$ cat src/rtl/instr_stream_encoder.sv
// MIPS instruction stream encoder: encodes R/I/J field requests, buffers them, writes to imem.
// Optional build macro ENCODER_DELAY_SLOT_NOP_EN appends a NOP after each BEQ/BNE/J/JAL word.
module instr_stream_encoder #(
    parameter int unsigned FIFO_DEPTH = 4,
    parameter int unsigned ADDR_W     = 10,
    parameter int unsigned BASE_RESET = 0
) (
    input  logic              clk,
    input  logic              reset,
    input  logic              start,
    input  logic [ADDR_W-1:0] base_addr,
    input  logic              in_valid,
    output logic              in_ready,
    input  logic              in_last,
    input  logic [5:0]        in_opcode,
    input  logic [4:0]        in_rs,
    input  logic [4:0]        in_rt,
    input  logic [4:0]        in_rd,
    input  logic [4:0]        in_shamt,
    input  logic [5:0]        in_funct,
    input  logic [15:0]       in_imm,
    input  logic [25:0]       in_target,
    output logic              mem_valid,
    input  logic              mem_ready,
    output logic [ADDR_W-1:0] mem_addr,
    output logic [31:0]       mem_wdata,
    output logic              busy,
    output logic              done,
    output logic              err,
    output logic [ADDR_W-1:0] word_count
);
    localparam int unsigned PTR_W = (FIFO_DEPTH > 1) ? $clog2(FIFO_DEPTH) : 1;
    localparam int unsigned CNT_W = PTR_W + 1;
`ifdef ENCODER_DELAY_SLOT_NOP_EN
    localparam bit NOP_EN = 1'b1;
`else
    localparam bit NOP_EN = 1'b0;
`endif

    typedef enum logic [1:0] {S_IDLE, S_RUN, S_DRAIN} state_t;

    state_t            state_q;
    logic [31:0]       fifo_q [FIFO_DEPTH];
    logic [PTR_W-1:0]  wr_ptr_q, rd_ptr_q;
    logic [CNT_W-1:0]  count_q;
    logic [ADDR_W-1:0] addr_q, wcount_q;
    logic              done_q, err_q, nop_pending_q;

    logic        full, empty, accept, push, pop, nop_push;
    logic        supported, is_branch;
    logic [31:0] enc_word, push_word;

    // Field packing and opcode legality, evaluated on the request as presented
    always_comb begin
        enc_word  = 32'h0;
        supported = 1'b0;
        is_branch = 1'b0;
        case (in_opcode)
            6'h00: begin
                enc_word  = {6'h00, in_rs, in_rt, in_rd, in_shamt, in_funct};
                supported = 1'b1;
            end
            6'h08, 6'h0c, 6'h0d, 6'h23, 6'h2b: begin
                enc_word  = {in_opcode, in_rs, in_rt, in_imm};
                supported = 1'b1;
            end
            6'h0f: begin
                enc_word  = {in_opcode, 5'd0, in_rt, in_imm};
                supported = 1'b1;
            end
            6'h04, 6'h05: begin
                enc_word  = {in_opcode, in_rs, in_rt, in_imm};
                supported = 1'b1;
                is_branch = 1'b1;
            end
            6'h02, 6'h03: begin
                enc_word  = {in_opcode, in_target};
                supported = 1'b1;
                is_branch = 1'b1;
            end
            default: ;
        endcase
    end

    assign full      = (count_q == CNT_W'(FIFO_DEPTH));
    assign empty     = (count_q == '0);
    assign in_ready  = (state_q == S_RUN) && !full && !nop_pending_q;
    assign accept    = in_valid && in_ready;
    assign nop_push  = nop_pending_q && !full;
    assign push      = (accept && supported) || nop_push;
    assign push_word = nop_push ? 32'h0 : enc_word;
    assign mem_valid = (state_q != S_IDLE) && !empty;
    assign pop       = mem_valid && mem_ready;

    assign mem_wdata  = mem_valid ? fifo_q[rd_ptr_q] : 32'h0;
    assign mem_addr   = addr_q;
    assign word_count = wcount_q;
    assign busy       = (state_q != S_IDLE);
    assign done       = done_q;
    assign err        = err_q;

    // Control FSM, FIFO bookkeeping and write-address tracking
    always_ff @(posedge clk) begin
        if (reset) begin
            state_q       <= S_IDLE;
            wr_ptr_q      <= '0;
            rd_ptr_q      <= '0;
            count_q       <= '0;
            addr_q        <= ADDR_W'(BASE_RESET);
            wcount_q      <= '0;
            done_q        <= 1'b0;
            err_q         <= 1'b0;
            nop_pending_q <= 1'b0;
        end else begin
            done_q <= 1'b0;
            err_q  <= accept && !supported;

            if (push) begin
                fifo_q[wr_ptr_q] <= push_word;
                wr_ptr_q         <= wr_ptr_q + PTR_W'(1);
            end
            if (pop) begin
                rd_ptr_q <= rd_ptr_q + PTR_W'(1);
                addr_q   <= addr_q + ADDR_W'(4);
                wcount_q <= wcount_q + ADDR_W'(1);
            end
            count_q <= count_q + CNT_W'(push) - CNT_W'(pop);

            if (nop_push) begin
                nop_pending_q <= 1'b0;
            end else if (NOP_EN && accept && supported && is_branch) begin
                nop_pending_q <= 1'b1;
            end

            case (state_q)
                S_IDLE: begin
                    if (start) begin
                        state_q  <= S_RUN;
                        addr_q   <= {base_addr[ADDR_W-1:2], 2'b00};
                        wcount_q <= '0;
                    end
                end
                S_RUN: begin
                    if (accept && in_last) state_q <= S_DRAIN;
                end
                S_DRAIN: begin
                    if (empty && !nop_pending_q) begin
                        state_q <= S_IDLE;
                        done_q  <= 1'b1;
                    end
                end
                default: state_q <= S_IDLE;
            endcase
        end
    end
endmodule

$ cat config.mk
export PLATFORM = asap7
export DESIGN_NAME = instr_stream_encoder
export DESIGN_NICKNAME = d
export VERILOG_FILES = /design/src/rtl/instr_stream_encoder.sv
export SDC_FILE = /design/constraint.sdc
export NUM_CORES = 1
export LEC_CHECK = 0
export BUFFER_PORTS_ARGS = -buffer_cell BUFx2_ASAP7_75t_R
export CELL_PAD_IN_SITES_DETAIL_PLACEMENT = 1
export CELL_PAD_IN_SITES_GLOBAL_PLACEMENT = 1
export CORE_UTILIZATION = 48
export CORNER = TC
export DETAILED_ROUTE_END_ITERATION = 10
export GPL_ROUTABILITY_DRIVEN = 0
export GPL_TIMING_DRIVEN = 0
export PLACE_DENSITY = 0.94
export SETUP_SLACK_MARGIN = 5.0
export SYNTH_ARGS = -nofsm -noshare
export SYNTH_HDL_FRONTEND = slang
export SYNTH_SLANG_ARGS = --single-unit
$ cat constraint.sdc
# times in ps, capacitances in fF
create_clock -name clk -period 560 [get_ports clk]
set_input_delay 0 -clock clk [delete_from_list [all_inputs] [get_ports clk]]
set_output_delay 0 -clock clk [all_outputs]
set_load 0.5 [all_outputs]
[Yosys cells after proc, flatten, opt, wreduce, memory -nomap -nowiden]
Memories as Yosys holds them, arrays and structs flattened. A register that Yosys moved wholly into a read port is not among the register bits.
Cells that the tools add are included.
Word-level totals
  register bits: 31
  input port bits: 90
  logic and storage cells: 70
  memories: 1
  bits in writable memories: 128
Operators by class
  equal/unequal tests: 16
  bitwise operators: 1
  add/subtract/negate cells: 6
  reductions and logical operators: 19
  mux-type cells: 19
Memories
  fifo_q: words 4, width 32, rd ports 1, clocked after memory_dff 1, wr ports 1, line 43  | logic [31:0] fifo_q [FIFO_DEPTH];
Operators by type and width (number)
  32-bit one-hot mux with 4 select lines: 1
  10-bit two-way mux: 6
  32-bit two-way mux: 1
  6-bit by 4-bit equality test with 1-bit output, second input constant: 4
  6-bit by 2-bit equality test with 1-bit output, second input constant: 2
  6-bit by 3-bit equality test with 1-bit output, second input constant: 2
  6-bit equality test, second input constant: 2
  11-bit OR reduction: 1
  10-bit by 1-bit adder with 10-bit output, second input constant: 1
  10-bit by 3-bit adder with 10-bit output, second input constant: 1
  2-bit two-way mux: 5
  1-bit logical AND: 7
  7-bit OR reduction: 1
  6-bit zero test: 1
  2-bit one-hot mux with 3 select lines: 1
  1-bit two-way mux: 5
  2-bit by 1-bit adder with 2-bit output, second input constant: 2
  2-bit != test, second input constant: 2
  2-bit OR reduction: 2
  3-bit by 1-bit adder with 3-bit output: 1
  3-bit equality test, second input constant: 1
  1-bit zero test: 3
  3-bit zero test: 1
  3-bit AND reduction: 1
  other kinds (7): 7

[Longest topological paths before layout]
Gate-level depths: netlist of run 1.
  depth in word-level cells: 8
  mapped depth: 12
  gate-level depth less buffers: 9

[Least setup slack after synthesis of run 1]
No wires, ideal clock.
  path kind: reg2reg
  from: register count_q[1]
  to: register count_q[2]
  library setup time: 17.3 ps
  path buffers: 1
  stages on the path, launching flop included: 10
  slack: 212.2 ps
  arrival time: 330.5 ps
  cell sequence: DFFHQNx1 > AND3x2 > OR3x1 > BUFx2 > AND3x1 > OA21x2 > FAx1 > XNOR2x2 > XNOR2x2 > AND2x2
On the way
  longest elaborated chain between the ends: 7
Ends and longest elaborated chain
  start: declaration: line 45  | logic [CNT_W-1:0] count_q;
  start signal: assignment: line 127  | count_q <= count_q + CNT_W'(push) - CNT_W'(pop);
  3-bit equality test: line 85  | assign full = (count_q == CNT_W'(FIFO_DEPTH));
  1-bit zero test
  1-bit logical AND: line 87  | assign in_ready = (state_q == S_RUN) && !full && !nop_pending_q;
  1-bit logical AND: line 88  | assign accept = in_valid && in_ready;
  1-bit logical AND: line 90  | assign push = (accept && supported) || nop_push;
  3-bit by 1-bit adder with 3-bit output: line 127
  3-bit by 1-bit subtractor with 3-bit output *: line 127
Every way passes the cells marked *; elsewhere a longest branch is shown, timed or not.
A chain may end at the register's enable or synchronous reset.

[Worst setup path after layout of run 1]
Ends and elaborated chain as after synthesis.

==> summary.txt, run 1 <==
Outcome
  • Status: finished clean

Setup path
  • Crit-path most repeated cell: XNOR2x2
  • Delay-heaviest family, CP: simple AND/OR/NAND/NOR gates
  • Max incr delay on CP: 71 ps
  • Data arrival, critical path: 446 ps
  • Slowest CP cell: DFFHQNx1
  • CP bufs+invs: 1
  • CP Launch Type: register
  • Worst Setup End Kind: register
  • Crit path kind: reg -> reg
  • Crit-path max FO: 10
  • Critical path required time: 631 ps
  • Crit path cell chain: AND3x2 > OR3x1 > BUFx2 > AND3x1 > OA21x2 > FAx1 > XNOR2x2 > XNOR2x2 > AND2x2

Floorplan
  • Core Region: 246 µm²
  • Chip height: 17.8 µm
  • FP Rows: 58
  • Die area: 316 µm²
  • Starting Density: 48.5%
  • Die width: 17.8 µm
  • # IOs: 147

Power and ir drop
  • Pwr/cell area: 6640 mW/mm²
  • Peak supply drop: 0.00246 V
  • Leakage: 162 nW
  • Overall Power: 0.00102 W

STA
  • Final setup fails: 0
  • Fin crit period: 375 ps
  • Clk_skew: 6.31 ps
  • Period utilization: 66.9%
  • RSZ-0062 raised after global routing: no
  • Worst slew pin tran: 68.7 ps
  • WHS: 0.713 ps
  • F_max: 2670 MHz
  • Slew Limit Fails: 0
  • Setup tns final: 0 ps
  • Hold Vio Cnt, Final: 0
  • Slew HR: 78.5%

Place
  • Final HPWL DP: 2210 µm
  • Port Buffers: 139

Yosys
  • Cell Area, Synth: 119 µm²
  • Yosys warning count: 1
  • Mapped Cells: 991
  • Mean Syn Cell Area: 0.120 µm²
  • Register area share after synthesis: 37.9%
  • Flops & latches, synth: 155
  • Synth unique cells: 34

Clocking
  • Clock insertion delay at the later pin of the skew report: 87 ps
  • Htree depth: 4
  • Longest Clk Path Bufs: 2
  • CTS tree: done
  • Clock-pin transition on the worst setup and hold timing paths: 16 ps
  • # resized after CTS: 0
  • Clock sink count: 155
  • CTS root buf: BUFx4
  • CTS Buf Count: 17

GRT
  • GRT Residual Overflow: 0
  • Vias in the first global route: 11000
  • All-Layer GR Usage: 14.4%
  • Global-route wire length before repair: 5790 µm
  • Largest net degree at the start of global routing: 17

Route
  • DRT Wirelength: 3820 µm
  • DRC Markers: 0
  • Drt first pass iters: 4
  • Post-route ant nets: 0
  • Vias per cell: 7.40
  • Avg WL per Cell: 2.59 µm
  • DRT iter0 DRCs: 239
  • Vias: 10900

Min path
  • Worst Hold Class: in -> reg

Finish
  • Share of layout cells above drive strength 1: 52.7%
  • Layout area overhead: 28.6%
  • Fin nets: 1435
  • Antenna cell count: 0
  • Post-layout util: 62.4%

Flow run
  • Max_cap viols: 0
through the flow:
step | instances | setup slack, ps | area [µm²]
4_1_cts | 1472 | 189 | 153
6_report | 1473 | 185 | 154
2_1_floorplan | 993 | 212 | 119
3_3_place_gp | 1248 | 196 | 133
5_1_grt | 1473 | 178 | 154
3_5_place_dp | 1248 | 192 | 133
placed cells by master, fill, tap and decap left out, types with 9 or more instances in the layout:
cell type  count
BUFx2        392
DFFHQNx1     155
INVx1        154
OA21x2       148
AO21x1       134
NAND2x1       78
OA211x2       70
AND3x1        33
AND2x2        32
BUFx10        22
AO22x1        21
AOI21x1       16
OR3x1         15
BUFx3         11
BUFx4f         9
XNOR2x2        9
synthesized netlist by cell type:
cell type,n,area share (%)
BUFx6f,2,0.24
AOI211x1,1,0.15
BUFx12f,1,0.22
DFFHQNx1,155,38
AND5x2,4,0.98
NOR2x1,8,0.59
OR3x1,15,1.1
OA21x2,148,13
AO221x1,1,0.12
OA211x2,70,6.8
AND4x1,1,0.085
AO22x1,21,2.3
OAI21x1,5,0.49
NOR3x1,1,0.13
XOR2x2,1,0.13
OR2x2,5,0.37
AND3x1,33,2.4
BUFx4f,8,0.78
OR5x1,1,0.098
TIELOx1,1,0.037
XNOR2x2,9,1.2
AND3x2,1,0.085
INVx1,154,5.6
AOI21x1,16,1.6
FAx1,1,0.17
AO21x1,134,9.8
AND2x2,32,2.3
OA31x2,1,0.18
AO32x1,7,0.68
NAND3x1,1,0.13
NAND2x1,78,5.7
OR4x1,6,0.51
BUFx3,11,0.81
BUFx2,58,3.5
repair_timing:
action / in CTS / in global routing
hold buffers: 192 / 1
setup buffers: 0 / 0
endpoints found under the hold margin: 143 / 2
cell type report:
class                           count  area (µm²)
Buffer                             80        6.68
Clock buffer                       29        6.17
Clock inverter                      3       0.277
Fill cell                        1941        92.6
Inverter                          154        6.74
Multi-Input combinational cell    601        60.7
Sequential cell                   155        45.2
Tap cell                          116        3.38
Tie cell                            3       0.131
Timing Repair Buffer              332        24.2
power breakdown:
group	internal, W	leakage [nW]	switching [W]	total (W)
Clock	0.000232	9.63	0.000135	0.000367
Combinational	0.000146	118	0.0000944	0.000240
Sequential	0.000386	34.2	0.0000258	0.000412
Total	0.000764	162	0.000255	0.00102
worst paths after layout:
check / startpoint / endpoint / slack [ps] / cells after the start
setup / recovery: count_q[1] / count_q[2] / 185 / 9
hold / removal: in_opcode[1] / fifo_q[0][27] / 0.7 / 5
setup reg to reg: count_q[1] / count_q[2] / 185 / 9
hold reg to reg: fifo_q[3][27] / fifo_q[3][27] / 54 / 1
worst register-to-register path, delay by kind of cell, from the launching register on:
kind,cells,stage delay (ps)
buffers and inverters,1,43
DFF,1,71
AOI/OAI and AO/OA,1,26
and+or+nand+nor,4,129
adders and majority gates,1,23
xor gates and xnor gates,2,70
sequential cells by signal, summed over array words and instances (netlist names), named ones only:
signal      count
fifo_q        124
word_count     10
mem_addr        8
count_q         3
rd_ptr_q        2
state_q         2
wr_ptr_q        2
done            1
err             1
metal layers:
layer	routed length, µm	share of wire (%)	global-route usage, %	vias to the layer above
M2	1260	33	28.9	5919
M5	167	4.4	4.69	4
M3	2040	53	32.8	775
M6	1	0.026	0.0389	2
M1	-	-	-	4043
M4	355	9.3	2.87	164
M7	0	0	0.0177	-
kinds of logic (layout without fill, tap and decap cells):
family	after synthesis	count (layout)	share of synthesized area (%)
AO/OA/AOI/OAI	404	404	34.8
AND/OR/NAND/NOR	186	186	14.6
XOR/XNOR	10	10	1.34
adder cells (fa/ha/maj)	1	1	0.171
other	1	3	0.0366
buffers and inverters	234	598	11.2
flip-flops	155	155	37.9
No activity file was read; power rests on OpenSTA's default activity.
==> run 2, diff against run 1 <==
- CORE_UTILIZATION: 48 -> 40
- PLACE_DENSITY: 0.94 -> 0.85
- clock period: 560 -> 310 ps (I/O delays scaled with it)
==> run 2 against run 1 <==
  * The flow now finishes with violations (negative setup slack)
  * Count of clock-buffer cells in the layout decreased by 6
  * Cell area increased by 2.7%
  * Clock power increased by 72%
  * Utilization decreased by 8.6 points
  * Critical path type unchanged
  * Largest power group unchanged
==> summary.txt, run 2 (synthesized netlist as in run 1, its figures left out) <==
Clocking
  • Clock insertion delay at the later pin of the skew report: 87 ps
  • CTS root buf: BUFx4
  • Clock sink count: 155
  • Htree depth: 4
  • Clock-pin transition on the worst setup and hold timing paths: 20 ps
  • CTS tree: done
  • CTS Buf Count: 17
  • Longest Clk Path Bufs: 2

STA
  • Hold Vio Cnt, Final: 0
  • Period utilization: 106%
  • Final worst slack: -18.6 ps
  • Slew HR: 78.6%
  • Final setup fails: 1
  • Clk_skew: 7.02 ps
  • WHS: 3.83 ps
  • RSZ-0062 raised after global routing: yes
  • Fin crit period: 329 ps
  • Worst slew pin tran: 68.4 ps
  • F_max: 3040 MHz
  • Slew Limit Fails: 0

Finish
  • Most frequent cells in the layout: BUFx2, DFFHQNx1, INVx1
  • Share of layout cells above drive strength 1: 53.7%
  • Max reg flops: 124
  • Filler instances: 2174
  • Reg area: 45.2 µm²
  • Non-filler cells, final: 1510
  • Most flops, register: fifo_q
  • Fin nets: 1462
  • Leading cell type in the layout, fill and taps excluded: BUFx2
  • Layout area overhead: 32.0%
  • Area occupied by multi-input gates: 61.0 µm²
  • Antenna cell count: 0

Power and ir drop
  • Proportion of power drawn by the clock network: 34.6%
  • Pint: 0.00134 W
  • Leakage: 168 nW
  • Combinational Power Share: 24.8%
  • Flop pwr share: 40.6%
  • P_sw: 0.000481 W
  • Sw Share: 26.4%
  • Peak supply drop: 0.00363 V
  • Pwr/cell area: 11600 mW/mm²

Setup path
  • Crit path cell chain: INVx1 > OA211x2 > AND2x4 > AND3x1 > OA21x2 > FAx1 > XNOR2x2 > XNOR2x2 > AND2x2
  • Reg2Reg Depth: 9
  • Crit path launch: state_q[0]
  • Slowest CP cell: DFFHQNx1
  • Crit path to: count_q[2]
  • Worst Setup End Kind: register
  • Slack of the worst reg-to-reg path: -19 ps
  • Data arrival, critical path: 403 ps
  • Crit-path max FO: 7
  • CP Launch Type: register
  • Crit path kind: reg -> reg
  • R2R Path End: count_q[2]
  • Crit-path most repeated cell: XNOR2x2
  • Critical path required time: 384 ps
  • Max incr delay on CP: 65 ps
  • R2R Path Start: state_q[0]

Floorplan
  • Die area: 372 µm²
  • Die width: 19.3 µm
  • FP Rows: 63
  • Starting Density: 40.7%
  • Core Region: 293 µm²
  • Chip height: 19.3 µm
  • # IOs: 147

Route
  • WL M4: 313 µm
  • DRC Markers: 0
  • Post-route ant nets: 0
  • M2 WL: 1270 µm
  • DRT iter0 DRCs: 178
  • DRT Wirelength: 3560 µm
  • Drt first pass iters: 4
  • Vias: 10600
  • M3 wire length: 1880 µm
  • Vias per cell: 7.05
  • Avg WL per Cell: 2.36 µm

GRT
  • Largest net degree at the start of global routing: 17
  • Gr busiest metal: M3
  • Global Route M2 Usage: 24.0%
  • Vias in the first global route: 10400
  • All-Layer GR Usage: 11.5%
  • Global-route wire length before repair: 5370 µm
  • Grt M4 use: 2.83%
  • M3 usage: 26.2%
  • GRT Residual Overflow: 0

Place
  • Port Buffers: 139
  • Dpl cells: 1258
  • Final HPWL DP: 2240 µm

Flow run
  • Max_cap viols: 0

Min path
  • Worst Hold Class: in -> reg

Outcome
  • Status: finished, violations left
  • Failing checks: negative setup slack
## run 2: worst min-delay path by stage
stage	startpoint	end	cells after the start
after floorplan	base_addr[7]	mem_addr[7]	1
after global placement	reset	state_q[1]	2
after detailed placement	reset	state_q[1]	2
after CTS	in_rt[1]	fifo_q[2][17]	5
after global routing	in_opcode[2]	fifo_q[0][27]	5
final	in_opcode[2]	fifo_q[0][27]	5
## run 2: per-stage QoR
stage                     instance area [µm²]  utilization (%)  power, W  setup WS, ps  TNS, ps
after floorplan                           120                -   0.00107         -29.2    -29.2
after global placement                    134             45.6   0.00113         -42.8    -42.8
after detailed placement                  134             45.6   0.00114         -45.6    -46.3
after CTS                                 156             53.3   0.00181         -11.3    -11.3
after global routing                      158             53.8   0.00187         -23.1     -187
final                                     158             53.8   0.00183         -18.6    -18.6
## run 2: worst max-delay path, delay by kind of cell, from the launching register on
family,cells,cell delay (ps)
buffers and inverters,1,17
DFF,1,65
adders and majority gates,1,23
and+or+nand+nor,3,63
xor gates and xnor gates,2,70
AOI/OAI and AO/OA,2,76
## run 2: layer usage
| metal | up-vias | part of all wire [%] |
|---|---|---|
| M1 | 4097 | - |
| M2 | 5806 | 36 |
| M3 | 626 | 53 |
| M4 | 113 | 8.8 |
| M5 | 0 | 2.8 |
| M6 | 0 | 0 |
| M7 | - | 0 |
## run 2: final cells by class
class	count	share of cell area [%]
Multi-Input combinational cell	601	38.7
Sequential cell	155	28.7
Timing Repair Buffer	361	16.9
Buffer	78	4.68
Inverter	154	4.28
Clock buffer	23	3.22
Tap cell	126	2.33
Clock inverter	9	1.17
Tie cell	3	0.0832
## run 2: power groups by stage
stage                     clock network [W]  logic [W]  registers (W)
after floorplan                           0   0.000311       0.000758
after global placement                    0   0.000372       0.000762
after detailed placement                  0   0.000377       0.000763
after CTS                          0.000630   0.000439       0.000742
after global routing               0.000649   0.000474       0.000743
final                              0.000631   0.000453       0.000741
## run 2: repair_timing
| item | in CTS | in global routing |
|---|---|---|
| hold endpoints to repair | 143 | 10 |
| endpoints found under the setup margin | 33 | 60 |
| setup buffers | 11 | 8 |
| pin swaps | 2 | 5 |
| hold buffers | 199 | 5 |
| resized for setup | 21 | 25 |
==> run 3, diff against run 2 <==
- ABC_AREA: default -> 1
- CORE_UTILIZATION: 40 -> 41
- PLACE_DENSITY: 0.85 -> 0.86
==> run 3 against run 2 <==
  * The flow still finishes with violations (negative setup slack)
  * Sequential cell count did not move
  * Cell area is 5.1% higher
  * Worst hold slack better by 1.4 ps
  * Wire length up 5.4%
  * Via count shrank 2.3%
  * Utilization increased by 4.6 points
  * Sequential power shrank 15%
  * Critical endpoint is now fifo_q[2][6]
  * Largest cell class unchanged
  * Largest power group is now clock
==> summary.txt, run 3 <==
Outcome
  • Status: finished, violations left
  • Failing checks: negative setup slack

Yosys
  • Mean Syn Cell Area: 0.125 µm²
  • Cell Area, Synth: 119 µm²
  • Share of the synthesized area in the top cell type: 38.1%
  • Synth area leaders: DFFHQNx1, OAI21x1, AO21x1
  • Post-synthesis simple-gate area fraction: 11.1%
  • Yosys warning count: 1
  • Synth top cells by count: OAI21x1, DFFHQNx1, AO21x1
  • Post-synthesis xor/xnor area fraction: 0.945%
  • Compound-cell area share of the yosys netlist: 39.5%
  • Most frequent cell after synthesis: OAI21x1
  • Main synth FF type: DFFHQNx1
  • Register area share after synthesis: 38.1%
  • Area share of fa/ha/maj cells after synthesis: 0.172%
  • Largest family of logic cells by synthesized area: compound AO/OA/AOI/OAI gates
  • Flops & latches, synth: 155
  • Synth unique cells: 31
  • Ys async rst share: 0%
  • Mapped Cells: 953
  • Post-synth top area cell: DFFHQNx1

Clocking
  • Clock insertion delay at the later pin of the skew report: 87 ps
  • CTS root buf: BUFx4
  • Clock sink count: 155
  • Clock-pin transition on the worst setup and hold timing paths: 19 ps
  • CTS tree: done
  • Longest Clk Path Bufs: 2
  • Htree depth: 4
  • CTS Buf Count: 17

Route
  • DRC Markers: 0
  • Vias per cell: 6.92
  • DRT iter0 DRCs: 122
  • Post-route ant nets: 0
  • DRT Wirelength: 3750 µm
  • Drt first pass iters: 4
  • Vias: 10400
  • Avg WL per Cell: 2.50 µm

Finish
  • Fin nets: 1457
  • Antenna cell count: 0
  • Post-layout util: 58.4%
  • Layout area overhead: 39.5%
  • Share of layout cells above drive strength 1: 41.0%
  • Finished Cell Area: 166 µm²
  • Leading cell type in the layout, fill and taps excluded: BUFx2
  • Filler instances: 2075
  • Max reg flops: 124
  • Most frequent cells in the layout: BUFx2, OAI21x1, DFFHQNx1
  • Most flops, register: fifo_q

Floorplan
  • Die area: 362 µm²
  • FP Rows: 62
  • # IOs: 147
  • Die width: 19.0 µm
  • Starting Density: 41.8%
  • Core Region: 284 µm²
  • Chip height: 19.0 µm

STA
  • Final setup fails: 128
  • Slew Limit Fails: 0
  • F_max: 3070 MHz
  • Hold Vio Cnt, Final: 0
  • Clk_skew: 6.26 ps
  • Fin crit period: 326 ps
  • Slew HR: 72.0%
  • Setup tns final: -1092 ps
  • Period utilization: 105%
  • Worst slew pin tran: 89.6 ps
  • RSZ-0062 raised after global routing: yes
  • Final worst slack: -15.9 ps

Setup path
  • Data arrival, critical path: 396 ps
  • CP bufs+invs: 4
  • Crit-path max FO: 10
  • Worst Setup End Kind: register
  • Critical path required time: 380 ps
  • CP Launch Type: register
  • Delay-heaviest family, CP: buffers and inverters
  • Crit path kind: reg -> reg
  • Crit-path most repeated cell: BUFx6f
  • Crit path cell chain: NOR2x1 > OA21x2 > AND2x4 > INVx3 > AOI21x1 > NAND2x2 > BUFx6f > NOR2x2 > BUFx6f > BUFx6f > OAI21x1
  • Slowest CP cell: DFFHQNx1
  • Max incr delay on CP: 69 ps

Place
  • Final HPWL DP: 2070 µm
  • Port Buffers: 140
  • Place WS: -49.2 ps
  • Dpl cell area: 133 µm²

Flow run
  • Max_cap viols: 0

GRT
  • Largest net degree at the start of global routing: 17
  • Vias in the first global route: 10000
  • Global-route wire length before repair: 5210 µm
  • All-Layer GR Usage: 11.4%
  • GRT Residual Overflow: 0

Min path
  • Worst Hold Class: in -> reg

Power and ir drop
  • Pwr/cell area: 9710 mW/mm²
  • Leakage: 187 nW
  • Overall Power: 0.00161 W
  • Peak supply drop: 0.00390 V
## run 3: changes by cell type after synthesis, sizes merged, moves of 7 or more
cell	change
OAI21	+178
OA21	-120
OA211	-67
AOI21	+34
AND2	-26
AND3	-26
NOR2	+21
BUF	-16
AO21	+13
OR3	-12
XNOR2	-9
AO32	-7
## run 3: logic make-up after synthesis
family,count (synthesis)
compound gates,438
xor+xnor,7
simple gates,139
fa+ha+maj,1
buf+inv,212
flops,155
other cells,1
## run 3: path summary, 6_finish.rpt
path	from	cells past startpoint	slack (ps)	endpoint
setup / recovery	state_q[0]	11	-16	fifo_q[2][6]
hold / removal	in_opcode[1]	5	5	fifo_q[3][28]
setup reg to reg	state_q[0]	11	-16	fifo_q[2][6]
hold reg to reg	fifo_q[2][12]	1	51	fifo_q[2][12]
## run 3: power breakdown
| part | switching (W) | internal [W] | total [W] |
|---|---|---|---|
| Clock | 0.000270 | 0.000430 | 0.000700 |
| Sequential | 0.0000121 | 0.000621 | 0.000633 |
| Combinational | 0.000133 | 0.000143 | 0.000275 |
| Total | 0.000415 | 0.00119 | 0.00161 |
## run 3: area by class of cell
type	instances	area, µm²	share of cell area (%)
plain buffers	62	8.16	4.93
clock buffers	24	5.96	3.60
clock inverters	8	1.09	0.660
inverters	148	6.74	4.07
multi-input cells	585	62.5	37.7
flip-flops and latches	155	45.2	27.3
well taps	124	3.62	2.18
tie cells	3	0.131	0.0792
repair buffers	394	32.3	19.5
## run 3: worst register-to-register path: cells and delay by family, from the launching register on
| family | cells | stage delay (ps) |
|---|---|---|
| DFF | 1 | 69 |
| AOI/OAI and AO/OA | 3 | 60 |
| buffers and inverters | 4 | 91 |
| and+or+nand+nor | 4 | 89 |
## run 3: what timing repair did
action | 4_1_cts | 5_1_grt
pin swaps | 11 | 17
hold endpoints to repair | 149 | 0
gates resized for setup | 30 | 125
setup endpoints to repair | 164 | 168
hold buffers | 199 | 0
setup buffers | 19 | 26
gates cloned | 1 | 11
## run 3: per-stage QoR
stage          hold slack (ps)  std cells
5_1_grt                   1.71       1503
3_5_place_dp              26.1       1219
3_3_place_gp              25.8       1219
2_1_floorplan             6.96        955
6_report                  5.22       1503
4_1_cts                  0.263       1470
## run 3: routing by layer
| layer | vias up | GRT usage, % | routed length, µm |
|---|---|---|---|
| M1 | 3980 | - | - |
| M2 | 5716 | 23.5 | 1300 |
| M3 | 579 | 25.7 | 2030 |
| M4 | 121 | 2.85 | 291 |
| M5 | 0 | 2.95 | 134 |
| M6 | 0 | 0 | 0 |
| M7 | - | 0 | 0 |
